### src/rtl/audio_frame_pacer_if.sv
`default_nettype none
// ------------------------------------------------------------------
// audio_frame_pacer_if : DSP-side and audio-core-side frame handshakes
// Rev 1.0
// ------------------------------------------------------------------
interface audio_frame_pacer_if #(
  parameter int DATA_W = 24
);
  logic              in_valid;
  logic              in_ready;
  logic [DATA_W-1:0] in_left;
  logic [DATA_W-1:0] in_right;
  logic              out_valid;
  logic              out_ready;
  logic [DATA_W-1:0] out_left;
  logic [DATA_W-1:0] out_right;

  modport master (
    output in_valid, in_left, in_right, out_ready,
    input  in_ready, out_valid, out_left, out_right
  );

  modport slave (
    input  in_valid, in_left, in_right, out_ready,
    output in_ready, out_valid, out_left, out_right
  );
endinterface
`default_nettype wire

### src/rtl/audio_frame_pacer.sv
`default_nettype none
// ------------------------------------------------------------------
// audio_frame_pacer : stereo frame FIFO released one frame per sample tick
// Rev 1.0
// ------------------------------------------------------------------
module audio_frame_pacer #(
  parameter int DATA_W     = 24,
  parameter int DEPTH_LOG2 = 4,
  parameter int DIV        = 1042
) (
  input  wire logic              clk,
  input  wire logic              reset_n,
  input  wire logic              enable,
  audio_frame_pacer_if.slave     bus,
  output logic [DEPTH_LOG2:0]    level,
  output logic [15:0]            underrun_count
);

  localparam int                  DEPTH      = 1 << DEPTH_LOG2;
  localparam int                  CNT_W      = (DIV > 1) ? $clog2(DIV) : 1;
  localparam logic [CNT_W-1:0]    CNT_LAST   = CNT_W'(DIV - 1);
  localparam logic [DEPTH_LOG2:0] LEVEL_FULL = (DEPTH_LOG2 + 1)'(DEPTH);

  logic [CNT_W-1:0]      div_cnt_q,   div_cnt_d;
  logic [DEPTH_LOG2-1:0] wr_ptr_q,    wr_ptr_d;
  logic [DEPTH_LOG2-1:0] rd_ptr_q,    rd_ptr_d;
  logic [DEPTH_LOG2:0]   level_q,     level_d;
  logic                  out_valid_q, out_valid_d;
  logic [DATA_W-1:0]     out_left_q,  out_left_d;
  logic [DATA_W-1:0]     out_right_q, out_right_d;
  logic [15:0]           underrun_q,  underrun_d;

  logic [2*DATA_W-1:0]   mem_q [DEPTH];

  logic tick;
  logic wr_en;
  logic pop;
  logic out_free;
  logic fifo_empty;

  assign tick       = enable && (div_cnt_q == CNT_LAST);
  assign fifo_empty = (level_q == '0);
  assign out_free   = !out_valid_q || bus.out_ready;
  // Full is judged on the registered level only, so a same-cycle pop never frees a slot early.
  assign bus.in_ready = (level_q != LEVEL_FULL);
  assign wr_en      = bus.in_valid && bus.in_ready;
  assign pop        = tick && out_free && !fifo_empty;

  always_comb begin
    div_cnt_d   = div_cnt_q;
    wr_ptr_d    = wr_ptr_q;
    rd_ptr_d    = rd_ptr_q;
    level_d     = level_q;
    out_valid_d = out_valid_q;
    out_left_d  = out_left_q;
    out_right_d = out_right_q;
    underrun_d  = underrun_q;

    if (enable) begin
      div_cnt_d = tick ? '0 : div_cnt_q + 1'b1;
    end

    if (wr_en) begin
      wr_ptr_d = wr_ptr_q + 1'b1;
    end
    if (pop) begin
      rd_ptr_d = rd_ptr_q + 1'b1;
    end

    case ({wr_en, pop})
      2'b10:   level_d = level_q + 1'b1;
      2'b01:   level_d = level_q - 1'b1;
      default: level_d = level_q;
    endcase

    // A tick that finds the output register occupied is simply dropped.
    if (tick && out_free) begin
      out_valid_d = 1'b1;
      if (fifo_empty) begin
        out_left_d  = '0;
        out_right_d = '0;
        if (underrun_q != 16'hFFFF) begin
          underrun_d = underrun_q + 16'd1;
        end
      end else begin
        {out_left_d, out_right_d} = mem_q[rd_ptr_q];
      end
    end else if (out_valid_q && bus.out_ready) begin
      out_valid_d = 1'b0;
    end
  end

  always_ff @(posedge clk or negedge reset_n) begin
    if (!reset_n) begin
      div_cnt_q   <= '0;
      wr_ptr_q    <= '0;
      rd_ptr_q    <= '0;
      level_q     <= '0;
      out_valid_q <= 1'b0;
      out_left_q  <= '0;
      out_right_q <= '0;
      underrun_q  <= '0;
    end else begin
      div_cnt_q   <= div_cnt_d;
      wr_ptr_q    <= wr_ptr_d;
      rd_ptr_q    <= rd_ptr_d;
      level_q     <= level_d;
      out_valid_q <= out_valid_d;
      out_left_q  <= out_left_d;
      out_right_q <= out_right_d;
      underrun_q  <= underrun_d;
    end
  end

  // Frame storage needs no reset: occupancy is tracked by the pointers and level.
  always_ff @(posedge clk) begin
    if (wr_en) begin
      mem_q[wr_ptr_q] <= {bus.in_left, bus.in_right};
    end
  end

  assign bus.out_valid  = out_valid_q;
  assign bus.out_left   = out_left_q;
  assign bus.out_right  = out_right_q;
  assign level          = level_q;
  assign underrun_count = underrun_q;

endmodule
`default_nettype wire
### src/flat_wrapper.sv
// flat-port wrapper written by rule: the top's interface ports become plain ports
module audio_frame_pacer_flat 
#(
  parameter int DATA_W     = 24,
  parameter int DEPTH_LOG2 = 4,
  parameter int DIV        = 1042
)
  (clk, reset_n, enable, level, underrun_count, bus_in_valid, bus_in_left, bus_in_right, bus_out_ready, bus_in_ready, bus_out_valid, bus_out_left, bus_out_right);
  audio_frame_pacer_if #(.DATA_W(DATA_W)) bus_i ();
  input  wire logic clk;
  input  wire logic reset_n;
  input  wire logic enable;
  output logic [DEPTH_LOG2:0] level;
  output logic [15:0] underrun_count;
  input wire logic [$bits(bus_i.in_valid)-1:0] bus_in_valid;
  input wire logic [$bits(bus_i.in_left)-1:0] bus_in_left;
  input wire logic [$bits(bus_i.in_right)-1:0] bus_in_right;
  input wire logic [$bits(bus_i.out_ready)-1:0] bus_out_ready;
  output wire logic [$bits(bus_i.in_ready)-1:0] bus_in_ready;
  output wire logic [$bits(bus_i.out_valid)-1:0] bus_out_valid;
  output wire logic [$bits(bus_i.out_left)-1:0] bus_out_left;
  output wire logic [$bits(bus_i.out_right)-1:0] bus_out_right;
  assign bus_i.in_valid = bus_in_valid;
  assign bus_i.in_left = bus_in_left;
  assign bus_i.in_right = bus_in_right;
  assign bus_i.out_ready = bus_out_ready;
  assign bus_in_ready = bus_i.in_ready;
  assign bus_out_valid = bus_i.out_valid;
  assign bus_out_left = bus_i.out_left;
  assign bus_out_right = bus_i.out_right;
  audio_frame_pacer #(.DATA_W(DATA_W), .DEPTH_LOG2(DEPTH_LOG2), .DIV(DIV)) u_core (.clk(clk), .reset_n(reset_n), .enable(enable), .bus(bus_i), .level(level), .underrun_count(underrun_count));
endmodule
### config.mk
export PLATFORM = ihp-sg13g2
export DESIGN_NAME = audio_frame_pacer_flat
export DESIGN_NICKNAME = d
export VERILOG_FILES = /design/src/rtl/audio_frame_pacer_if.sv /design/src/rtl/audio_frame_pacer.sv /design/src/flat_wrapper.sv
export SDC_FILE = /design/constraint.sdc
export NUM_CORES = 1
export LEC_CHECK = 0
export BUFFER_PORTS_ARGS = -buffer_cell sg13g2_buf_2
export CORE_ASPECT_RATIO = 1.25
export CORE_MARGIN = 18
export CORE_UTILIZATION = 55
export CTS_CLUSTER_SIZE = 8
export DETAILED_ROUTE_END_ITERATION = 7
export PLACE_DENSITY = 0.84
export SYNTH_ARGS = -nofsm -noshare
export SYNTH_HDL_FRONTEND = slang
export SYNTH_SLANG_ARGS = --single-unit
export TNS_END_PERCENT = 30
### constraint.sdc
create_clock -name clk -period 2.9 [get_ports clk]
set_clock_uncertainty 0.15 [all_clocks]
set_input_delay 0.58 -clock clk [delete_from_list [all_inputs] [get_ports clk]]
set_output_delay 0.58 -clock clk [all_outputs]
set_load 0.01 [all_outputs]
==> run_results.csv, run 1 <==
group,metric,value,unit
worst_setup_path,worst_setup_path_end_kind,"flip-flop",
worst_setup_path,cp-start-kind,"flip-flop",
floorplan,dieHeight,439.6,um
synthesis,synthCells,2539,
route,avgRoutedWirePerCell,33.73,um
global_routing,grt.overflow.total,0,
global_routing,grt_pass1_vias,24190,
worst_setup_path,crit_fanout,8,
timing,max_freq,429.3,MHz
worst_setup_path,critPathTopFamily,"simple AND/OR/NAND/NOR gates",
worst_setup_path,crit_chain,"or4_1 -> o21ai_1 -> nor3_2 -> nand3_1 -> buf_4 -> buf_2 -> mux2_1",
pwr,vdd_ir_drop_max,6083,uV
global_routing,grt_max_degree,17,
worst_setup_path,critPathKind,"reg2reg",
timing,fin_tns_setup,0,ps
route,route.antenna.remaining_nets,0,
global_routing,grt_usage,10.04,%
route,drt-total-wl,122600,um
synthesis,ys_seq_area_share,58.59,%
final_layout,drive_above_1_share,9.356,%
final_layout,area_delta_synth_final,16.35,%
timing,hold_viol_final,0,
final_layout,n_antenna_cell,0,
synthesis,ys_types,38,
floorplan,io-pin-count,124,
clock_network,cts_buffers,125,
timing,fin_crit_sh,80.31,%
floorplan,core,129200,um2
floorplan,nWellTaps,0,
floorplan,rows,106,
timing,setup_viol,0,
placement,hpwl,90560,um
synthesis,ys_ff_latch,857,
route,initialDrtViolationCount,1025,
clock_network,hold_buffers,0,
placement,gp_congestion,0.4668,
global_routing,grt_pass1_wl,186300,um
clock_network,cts.sinks,857,
timing,worstMarginPinSlew,615.5,ps
synthesis,yosysWarnings,1,
placement,dp_slack,483.4,ps
floorplan,die_w,358.9,um
route,num_vias,22140,
timing,worst_slack,570.9,ps
placement,portBuffers,123,
status,violations,"max-fanout violations",
placement,dpl_cell_area,77470,um2
final_layout,finalInstanceArea,83380,um2
pwr,leakage,3511,nW
timing,period_minus_slack,2329,ps
timing,drv_slew,0,
worst_setup_path,required,2980,ps
clock_network,clockBufferDepth,3,
status,status,"complete, but fails checks",
global_routing,antenna_found_initial,0,
min_path,hp-class,"reg2reg",
route,route.detailed.drc,0,
timing,drv_fanout,1,
worst_setup_path,slowest_delay,560,ps
clock_network,clk_pin_slew,20,ps
synthesis,syn_avg_cell_area,28.23,um2
floorplan,initial_core_util,55.45,%
run,cap_viol_max_count,0,
synthesis,synth_ff_type,"dfrbpq_1",
floorplan,die-area,157700,um2
route,drt_pass1_iterations,4,
clock_network,cts_tree,"done",
final_layout,nets,3683,
clock_network,insertion_delay,360,ps
timing,rsz0062_at_grt,"no",
clock_network,htreeDepth,4,
worst_setup_path,cp_slowest_cell,"nand3_1",
final_layout,final_common_cell,"dfrbpq_1",
timing,slew_headroom,75.45,%
clock_network,cts-root-buf,"buf_16",
worst_setup_path,worstPathArrival,2410,ps
clock_network,postCtsSetupBuffers,0,
worst_setup_path,cp.buffers_inverters,2,
pwr,p_per_area,491.7,nW/um2
route,detail_route.vias_per_cell,6.092,
synthesis,netlist_area,71660,um2
clock_network,cts_resized,0,
final_layout,layout_common_cells,"dfrbpq_1 (857), mux2_1 (823), tiehi (768), buf_1 (302), mux4_1 (192)",
## registers in the layout (all words and copies together) (netlist names)
signal and count:
u_core.bus.out_left 24, u_core.rd_ptr_q 4, u_core.bus.out_right 24, u_core.mem_q 768
u_core.div_cnt_q 11, u_core.bus.out_valid 1, u_core.underrun_count 16, u_core.wr_ptr_q 4
u_core.level 5
## where the power goes
part | internal, W | switching [W] | total, W
logic | 0.00429 | 0.00202 | 0.00631
clock network | 0.00650 | 0.00339 | 0.00989
registers | 0.0230 | 0.00183 | 0.0248
total | 0.0337 | 0.00724 | 0.0410
## stage by stage
stage,hold slack [ps],cells,total power [W],utilization [%]
2_1_floorplan,114.6,3306,0.02975,-
3_3_place_gp,126.9,3503,0.03078,59.95
3_5_place_dp,134.6,3503,0.03113,59.95
4_1_cts,140.6,3634,0.04104,64.51
5_1_grt,151.6,3634,0.04231,64.51
6_report,135.1,3634,0.04099,64.51
## worst reg2reg max path, delay by kind of cell, from the launching register on
family                 cells  stage delay, ps
buffers and inverters      2             440
AO/OA/AOI/OAI              1             200
multiplexers               1             180
flip-flops                 1             270
AND/OR/NAND/NOR            3             980
## logic make-up (layout without fill, tap and decap cells)
family	Yosys count	in the layout	synth area share, %
muxes	1015	1015	31.05
DFF	857	857	58.59
buffers and inverters	320	648	5.522
AOI/OAI and AO/OA	158	158	2.150
and+or+nand+nor	158	158	2.079
xor gates and xnor gates	30	30	0.6077
other	1	768	0.01013
## worst paths after layout
check / startpoint / endpoint / slack [ps] / cells after the start
hold / removal: u_core.underrun_count[10] / u_core.underrun_count[10] / 140 / 1
setup / recovery: u_core.level[1] / u_core.mem_q[12][43] / 570 / 7
hold reg to reg: u_core.underrun_count[10] / u_core.underrun_count[10] / 140 / 1
max in group asynchronous: reset_n / u_core.underrun_count[7] / 1490 / 4
setup reg to reg: u_core.level[1] / u_core.mem_q[12][43] / 570 / 7
min in group asynchronous: reset_n / u_core.div_cnt_q[9] / 400 / 1
## layer usage
metal,up-vias,wire length (um),track usage [%]
Metal5,-,0,0
Metal4,0,1802,0.1285
Metal2,10290,69250,25.35
Metal1,11590,-,-
Metal3,256,51540,15.54
## synth_stat cells (all sizes together) (3+ instances only)
cell    count  area share [%]
and3        6            0.11
xnor2      18            0.36
buf       305             5.4
mux2      823              21
nor4        6            0.14
xor2       12            0.24
nand3      13            0.16
a21oi      54            0.69
inv        15            0.11
nand2      20            0.21
nor3       12            0.18
nor2       26            0.27
nor2b      51            0.65
and2        3           0.038
a22oi      49            0.74
nand2b      4           0.051
mux4      192              10
nand3b      3           0.053
dfrbpq    857              59
o21ai      52            0.66
nand4       9            0.14
## layout make-up
cell class | count | area, um2
Fill cell | 5558 | 45870
Timing Repair Buffer | 502 | 4121
Clock buffer | 130 | 5897
Multi-Input combinational cell | 1361 | 25720
Tie cell | 768 | 5574
Clock inverter | 1 | 5.443
Sequential cell | 857 | 41980
Inverter | 15 | 81.65
No activity file was read; power rests on OpenSTA's default activity.
==> run 2: changes to the inputs <==
--- a/config.mk
+++ b/config.mk
@@ -5,6 +5,7 @@
 export SDC_FILE = /design/constraint.sdc
 export NUM_CORES = 1
 export LEC_CHECK = 0
+export ABC_AREA = 1
 export BUFFER_PORTS_ARGS = -buffer_cell sg13g2_buf_2
 export CORE_ASPECT_RATIO = 1.25
 export CORE_MARGIN = 18
==> constraint.sdc (replaced) <==
create_clock -name clk -period 2.4 [get_ports clk]
set_clock_uncertainty 0.15 [all_clocks]
set_input_delay 0.48 -clock clk [delete_from_list [all_inputs] [get_ports clk]]
set_output_delay 0.48 -clock clk [all_outputs]
set_load 0.01 [all_outputs]
==> run_results.csv, run 2 <==
group,metric,value,unit
status,status,"complete, but fails checks",
status,violations,"max-fanout violations",
synthesis,synth_area_leader_cell,"dfrbpq_1",
timing,drv_fanout,1,
final_layout,n_antenna_cell,0,
route,route.antenna.remaining_nets,0,
min_path,hp-class,"reg2reg",
pwr,p_per_area,558.9,nW/um2
placement,portBuffers,123,
final_layout,regArea,41980,um2
route,drt-total-wl,154600,um
floorplan,die-area,159000,um2
final_layout,num-fill-cells,6011,
worst_setup_path,rr_endpoint,"u_core.mem_q[3][23]",
timing,fin_crit_sh,88.92,%
route,drt_pass1_iterations,5,
worst_setup_path,endpoint,"u_core.mem_q[3][23]",
clock_network,clk_pin_slew,20,ps
global_routing,grt_pass1_vias,33360,
route,route.detailed.drc,0,
final_layout,layout_common_cells,"nand2_1 (974), dfrbpq_1 (857), o21ai_1 (812), tiehi (768), buf_1 (536)",
timing,worst_slack,265.9,ps
timing,drv_slew,0,
floorplan,initial_core_util,55.75,%
final_layout,drive_above_1_share,6.928,%
synthesis,syn_avg_cell_area,16.56,um2
run,cap_viol_max_count,0,
floorplan,dieHeight,441.3,um
worst_setup_path,critPathKind,"reg2reg",
clock_network,htreeDepth,4,
final_layout,regMostFlops,"u_core.mem_q",
clock_network,insertion_delay,360,ps
route,num_vias,34450,
global_routing,grt_pass1_wl,236800,um
worst_setup_path,required,2460,ps
placement,dp_slack,261.9,ps
timing,slew_headroom,83.33,%
clock_network,cts_resized,0,
synthesis,yosysWarnings,1,
global_routing,grt.overflow.total,0,
pwr,vdd_ir_drop_max,26800,uV
final_layout,nets,5693,
worst_setup_path,cp_slowest_cell,"nand2_1",
synthesis,ys_seq_area_share,58.10,%
clock_network,cts_buffers,125,
floorplan,rows,106,
worst_setup_path,crit_chain,"nor4_1 -> nand2_1 -> nand2_1 -> nor3_1 -> nand2_1 -> buf_2 -> buf_1 -> o21ai_1",
synthesis,post-synth-top-count-cell,"nand2_1",
timing,max_freq,468.6,MHz
final_layout,area_delta_synth_final,19.64,%
clock_network,clockBufferDepth,3,
timing,worstMarginPinSlew,418.0,ps
worst_setup_path,cp-start-kind,"flip-flop",
worst_setup_path,worstPathArrival,2190,ps
pwr,leakage,3265,nW
synthesis,ys_ff_latch,857,
synthesis,ys_types,29,
worst_setup_path,worst_setup_path_end_kind,"flip-flop",
timing,rsz0062_at_grt,"no",
clock_network,postCtsSetupBuffers,0,
timing,setup_viol,0,
floorplan,nWellTaps,0,
synthesis,synth_top_area_share,58.10,%
clock_network,cts-root-buf,"buf_16",
worst_setup_path,r2r-start,"u_core.level[0]",
route,avgRoutedWirePerCell,27.39,um
final_layout,largest_reg_flops,768,
floorplan,io-pin-count,124,
timing,fin_tns_setup,0,ps
worst_setup_path,cpMostUsedCell,"nand2_1",
worst_setup_path,worstRegToRegCells,8,
final_layout,multi_input_area,26080,um2
worst_setup_path,crit_fanout,8,
route,initialDrtViolationCount,2495,
synthesis,ys_top_cells_by_count,"nand2_1 (974), dfrbpq_1 (857), o21ai_1 (812), nand3_1 (479), nand2b_1 (376)",
synthesis,netlist_area,72270,um2
placement,hpwl,114200,um
floorplan,die_w,360.2,um
synthesis,ys_top_cells_by_area,"dfrbpq_1 (58%), o21ai_1 (10%), nand2_1 (9.8%), nand3_1 (6.0%), nand2b_1 (4.7%)",
worst_setup_path,slowest_delay,340,ps
global_routing,grt_usage,12.35,%
placement,gp_congestion,0.4866,
floorplan,core,129600,um2
clock_network,cts_tree,"done",
clock_network,cts.sinks,857,
route,detail_route.vias_per_cell,6.103,
synthesis,synthCells,4364,
worst_setup_path,worstSetupStartpoint,"u_core.level[0]",
final_layout,final_common_cell,"nand2_1",
global_routing,antenna_found_initial,0,
min_path,hold_path_depth,2,
worst_setup_path,r2r_slack,270,ps
synthesis,synth_ff_type,"dfrbpq_1",
clock_network,hold_buffers,0,
timing,hold_viol_final,0,
global_routing,grt_max_degree,17,
timing,period_minus_slack,2134,ps
[run 2: critical path, delay by kind of cell (launching register included)]
| kind | cells | cell delay (ps) |
|---|---|---|
| buffers and inverters | 2 | 450 |
| AOI/OAI and AO/OA | 1 | 150 |
| and+or+nand+nor | 5 | 980 |
| DFF | 1 | 250 |
[run 2: layout make-up]
cell class / instances / share of cell area [%]
tie: 768 / 6.446
multi-input combinational: 3024 / 30.16
clock buffer: 130 / 6.820
sequential: 857 / 48.56
clock inverter: 1 / 0.006295
inverter: 87 / 0.5477
timing repair buffer: 777 / 7.462
[run 2: kinds of logic after synthesis]
logic type | after synthesis | synth area share [%]
buffers and inverters | 482 | 5.810
xor gates and xnor gates | 27 | 0.5423
other | 1 | 0.01004
DFF | 857 | 58.10
and+or+nand+nor | 1950 | 22.06
muxes | 5 | 0.1255
AOI/OAI and AO/OA | 1042 | 13.35
[run 2: worst min path at each step]
stage / end / start / slack (ps)
after global placement: u_core.mem_q[12][47] / u_core.mem_q[12][47] / 120
after detailed placement: u_core.div_cnt_q[5] / u_core.div_cnt_q[5] / 130
final: u_core.mem_q[9][36] / u_core.mem_q[9][36] / 140
after CTS: u_core.mem_q[8][34] / bus_in_left[10] / 90
after global routing: u_core.mem_q[8][34] / bus_in_left[10] / 100
after floorplan: u_core.div_cnt_q[5] / u_core.div_cnt_q[5] / 110
[run 2: metrics by stage]
step	hold WS, ps	cells	total power (W)	util [%]	area [um2]
floorplan	110.5	5131	0.03402	-	77840
global placement	124.3	5513	0.03550	62.15	80560
detailed placement	127.4	5513	0.03612	62.15	80560
CTS	86.70	5644	0.04814	66.70	86470
global route	98.06	5644	0.04998	66.70	86470
finish	135.1	5644	0.04833	66.70	86470
[run 2: report_power, final]
group	internal (W)	switching, W	total, W
Sequential	0.0272	0.00198	0.0292
Clock	0.00785	0.00415	0.0120
Combinational	0.00329	0.00380	0.00709
[run 2: routing by layer]
layer / share of wire [%] / wire, um / vias to the layer above / track usage [%]
Metal4: 6.2 / 9586 / 25 / 0.4204
Metal2: 51 / 78660 / 15900 / 31.08
Metal1: - / - / 17070 / -
Metal3: 43 / 66150 / 1456 / 19.15
Metal5: 0.13 / 207 / - / 0
==> run 3: changes to the inputs <==
--- a/config.mk
+++ b/config.mk
@@ -10,9 +10,11 @@
 export CORE_ASPECT_RATIO = 1.25
 export CORE_MARGIN = 18
 export CORE_UTILIZATION = 55
+export CTS_BUF_LIST = sg13g2_buf_8
 export CTS_CLUSTER_SIZE = 8
 export DETAILED_ROUTE_END_ITERATION = 7
 export PLACE_DENSITY = 0.84
+export SLEW_MARGIN = 20
 export SYNTH_ARGS = -nofsm -noshare
 export SYNTH_HDL_FRONTEND = slang
 export SYNTH_SLANG_ARGS = --single-unit
==> run_results.csv, run 3 (synthesis results as in run 2) <==
group,metric,value,unit
worst_setup_path,worstRegToRegCells,8,
clock_network,clk_pin_slew,30,ps
floorplan,nWellTaps,0,
final_layout,layout.cells.non_filler,5644,
clock_network,cts-root-buf,"buf_8",
route,route.detailed.drc,0,
route,wirelength_metal2,75980,um
clock_network,htreeDepth,4,
global_routing,grt_usage,12.07,%
timing,drv_fanout,1,
global_routing,grt_pass1_wl,231600,um
route,route.antenna.remaining_nets,0,
clock_network,cts_buffers,125,
worst_setup_path,crit_fanout,8,
timing,fin_tns_setup,0,ps
pwr,vdd_ir_drop_max,11800,uV
worst_setup_path,r2r-start,"u_core.level[2]",
timing,fin_crit_sh,88.85,%
placement,dp.cells,5513,
clock_network,cts_resized,0,
clock_network,hold_buffers,0,
route,detail_route.vias_per_cell,6.011,
route,drt-total-wl,151000,um
min_path,hp-start,"enable",
placement,portBuffers,123,
final_layout,layout_common_cells,"nand2_1 (974), dfrbpq_1 (857), o21ai_1 (812), tiehi (768), buf_1 (536)",
worst_setup_path,rr_endpoint,"u_core.mem_q[8][24]",
floorplan,die_w,360.2,um
floorplan,core,129600,um2
timing,worstMarginPinSlew,449.6,ps
worst_setup_path,cp-start-kind,"flip-flop",
final_layout,postLayoutCoreUtil,64.51,%
route,initialDrtViolationCount,2390,
timing,setup_viol,0,
worst_setup_path,required,2520,ps
placement,gp_congestion,0.4866,
pwr,leakage,3326,nW
global_routing,grt.overflow.total,0,
timing,hold_slack,112.5,ps
pwr,p_per_area,521.6,nW/um2
worst_setup_path,critPathKind,"reg2reg",
timing,drv_slew,0,
route,num_vias,33930,
clock_network,cts.sinks,857,
floorplan,dieHeight,441.3,um
final_layout,drive_above_1_share,6.928,%
status,violations,"max-fanout violations",
worst_setup_path,worst_setup_path_end_kind,"flip-flop",
route,drt_pass1_iterations,5,
timing,max_freq,468.9,MHz
pwr,power,0.04362,W
clock_network,cts_tree,"done",
floorplan,rows,106,
floorplan,die-area,159000,um2
timing,slew_headroom,82.07,%
final_layout,regMostFlops,"u_core.mem_q",
final_layout,area_delta_synth_final,15.72,%
placement,hpwl,114200,um
route,avgRoutedWirePerCell,26.76,um
status,status,"complete, but fails checks",
final_layout,largest_reg_flops,768,
floorplan,io-pin-count,124,
timing,rsz0062_at_grt,"no",
worst_setup_path,r2r_slack,270,ps
global_routing,grt_pass1_vias,33240,
clock_network,insertion_delay,400,ps
global_routing,antenna_found_initial,0,
final_layout,nets,5693,
timing,period_minus_slack,2132,ps
floorplan,initial_core_util,55.75,%
min_path,hp-class,"in2reg",
worst_setup_path,worstPathArrival,2250,ps
timing,hold_viol_final,0,
run,cap_viol_max_count,0,
final_layout,final_common_cell,"nand2_1",
global_routing,grt_max_degree,17,
min_path,hold_end,"u_core.div_cnt_q[0]",
clock_network,postCtsSetupBuffers,0,
clock_network,clockBufferDepth,3,
route,wl_metal3,65430,um
min_path,hold_path_depth,2,
route,wl_metal4,9374,um
final_layout,n_antenna_cell,0,
==> run 3: changes by cell type in the layout (fill, tap and decap cells not counted), sizes merged <==
cell  before  now
buf      907  906
inv       88   89
==> run 3: how the worst max path moves through the flow <==
stage / start / endpoint / cells past startpoint
6_report: u_core.level[2] / u_core.mem_q[8][24] / 8
5_1_grt: u_core.level[0] / u_core.mem_q[1][2] / 8
4_1_cts: u_core.level[0] / u_core.mem_q[8][40] / 8
3_5_place_dp: bus_in_valid / u_core.mem_q[1][2] / 7
3_3_place_gp: bus_in_valid / u_core.mem_q[1][2] / 7
2_1_floorplan: enable / u_core.underrun_count[12] / 10
==> run 3: power breakdown <==
part,internal [W],total (W),switching [W]
logic,0.00329,0.00702,0.00373
clock network,0.00396,0.00744,0.00348
registers,0.0272,0.0292,0.00196
==> run 3: critical path, cell delays in order, from the launching register on <==
cell      delay (ps)
dfrbpq_1         260
nor4_1           120
nand2_1           60
nand2_1          200
nor3_1           290
nand2_1          480
buf_4            210
buf_4            110
o21ai_1          100
==> run 3: layout make-up <==
type,count,area [um2]
sequential,857,41980
fill,6378,46000
timing repair buffer,777,6452
clock inverter,2,23.59
multi-input combinational,3024,26080
tie,768,5574
inverter,87,473.6
clock buffer,129,3043
==> run 3: metrics by stage <==
step	setup slack (ps)	cell area [um2]
floorplan	584.3	77840
global placement	317.9	80560
detailed placement	261.9	80560
CTS	291.0	83630
global route	98.54	83630
finish	267.6	83630
==> run 3: routing by layer <==
metal / up-vias / part of all wire, % / track usage, %
Metal5: - / 0.15 / 0
Metal4: 25 / 6.2 / 0.6319
Metal3: 1360 / 43 / 19.01
Metal2: 15470 / 50 / 29.76
Metal1: 17070 / - / -
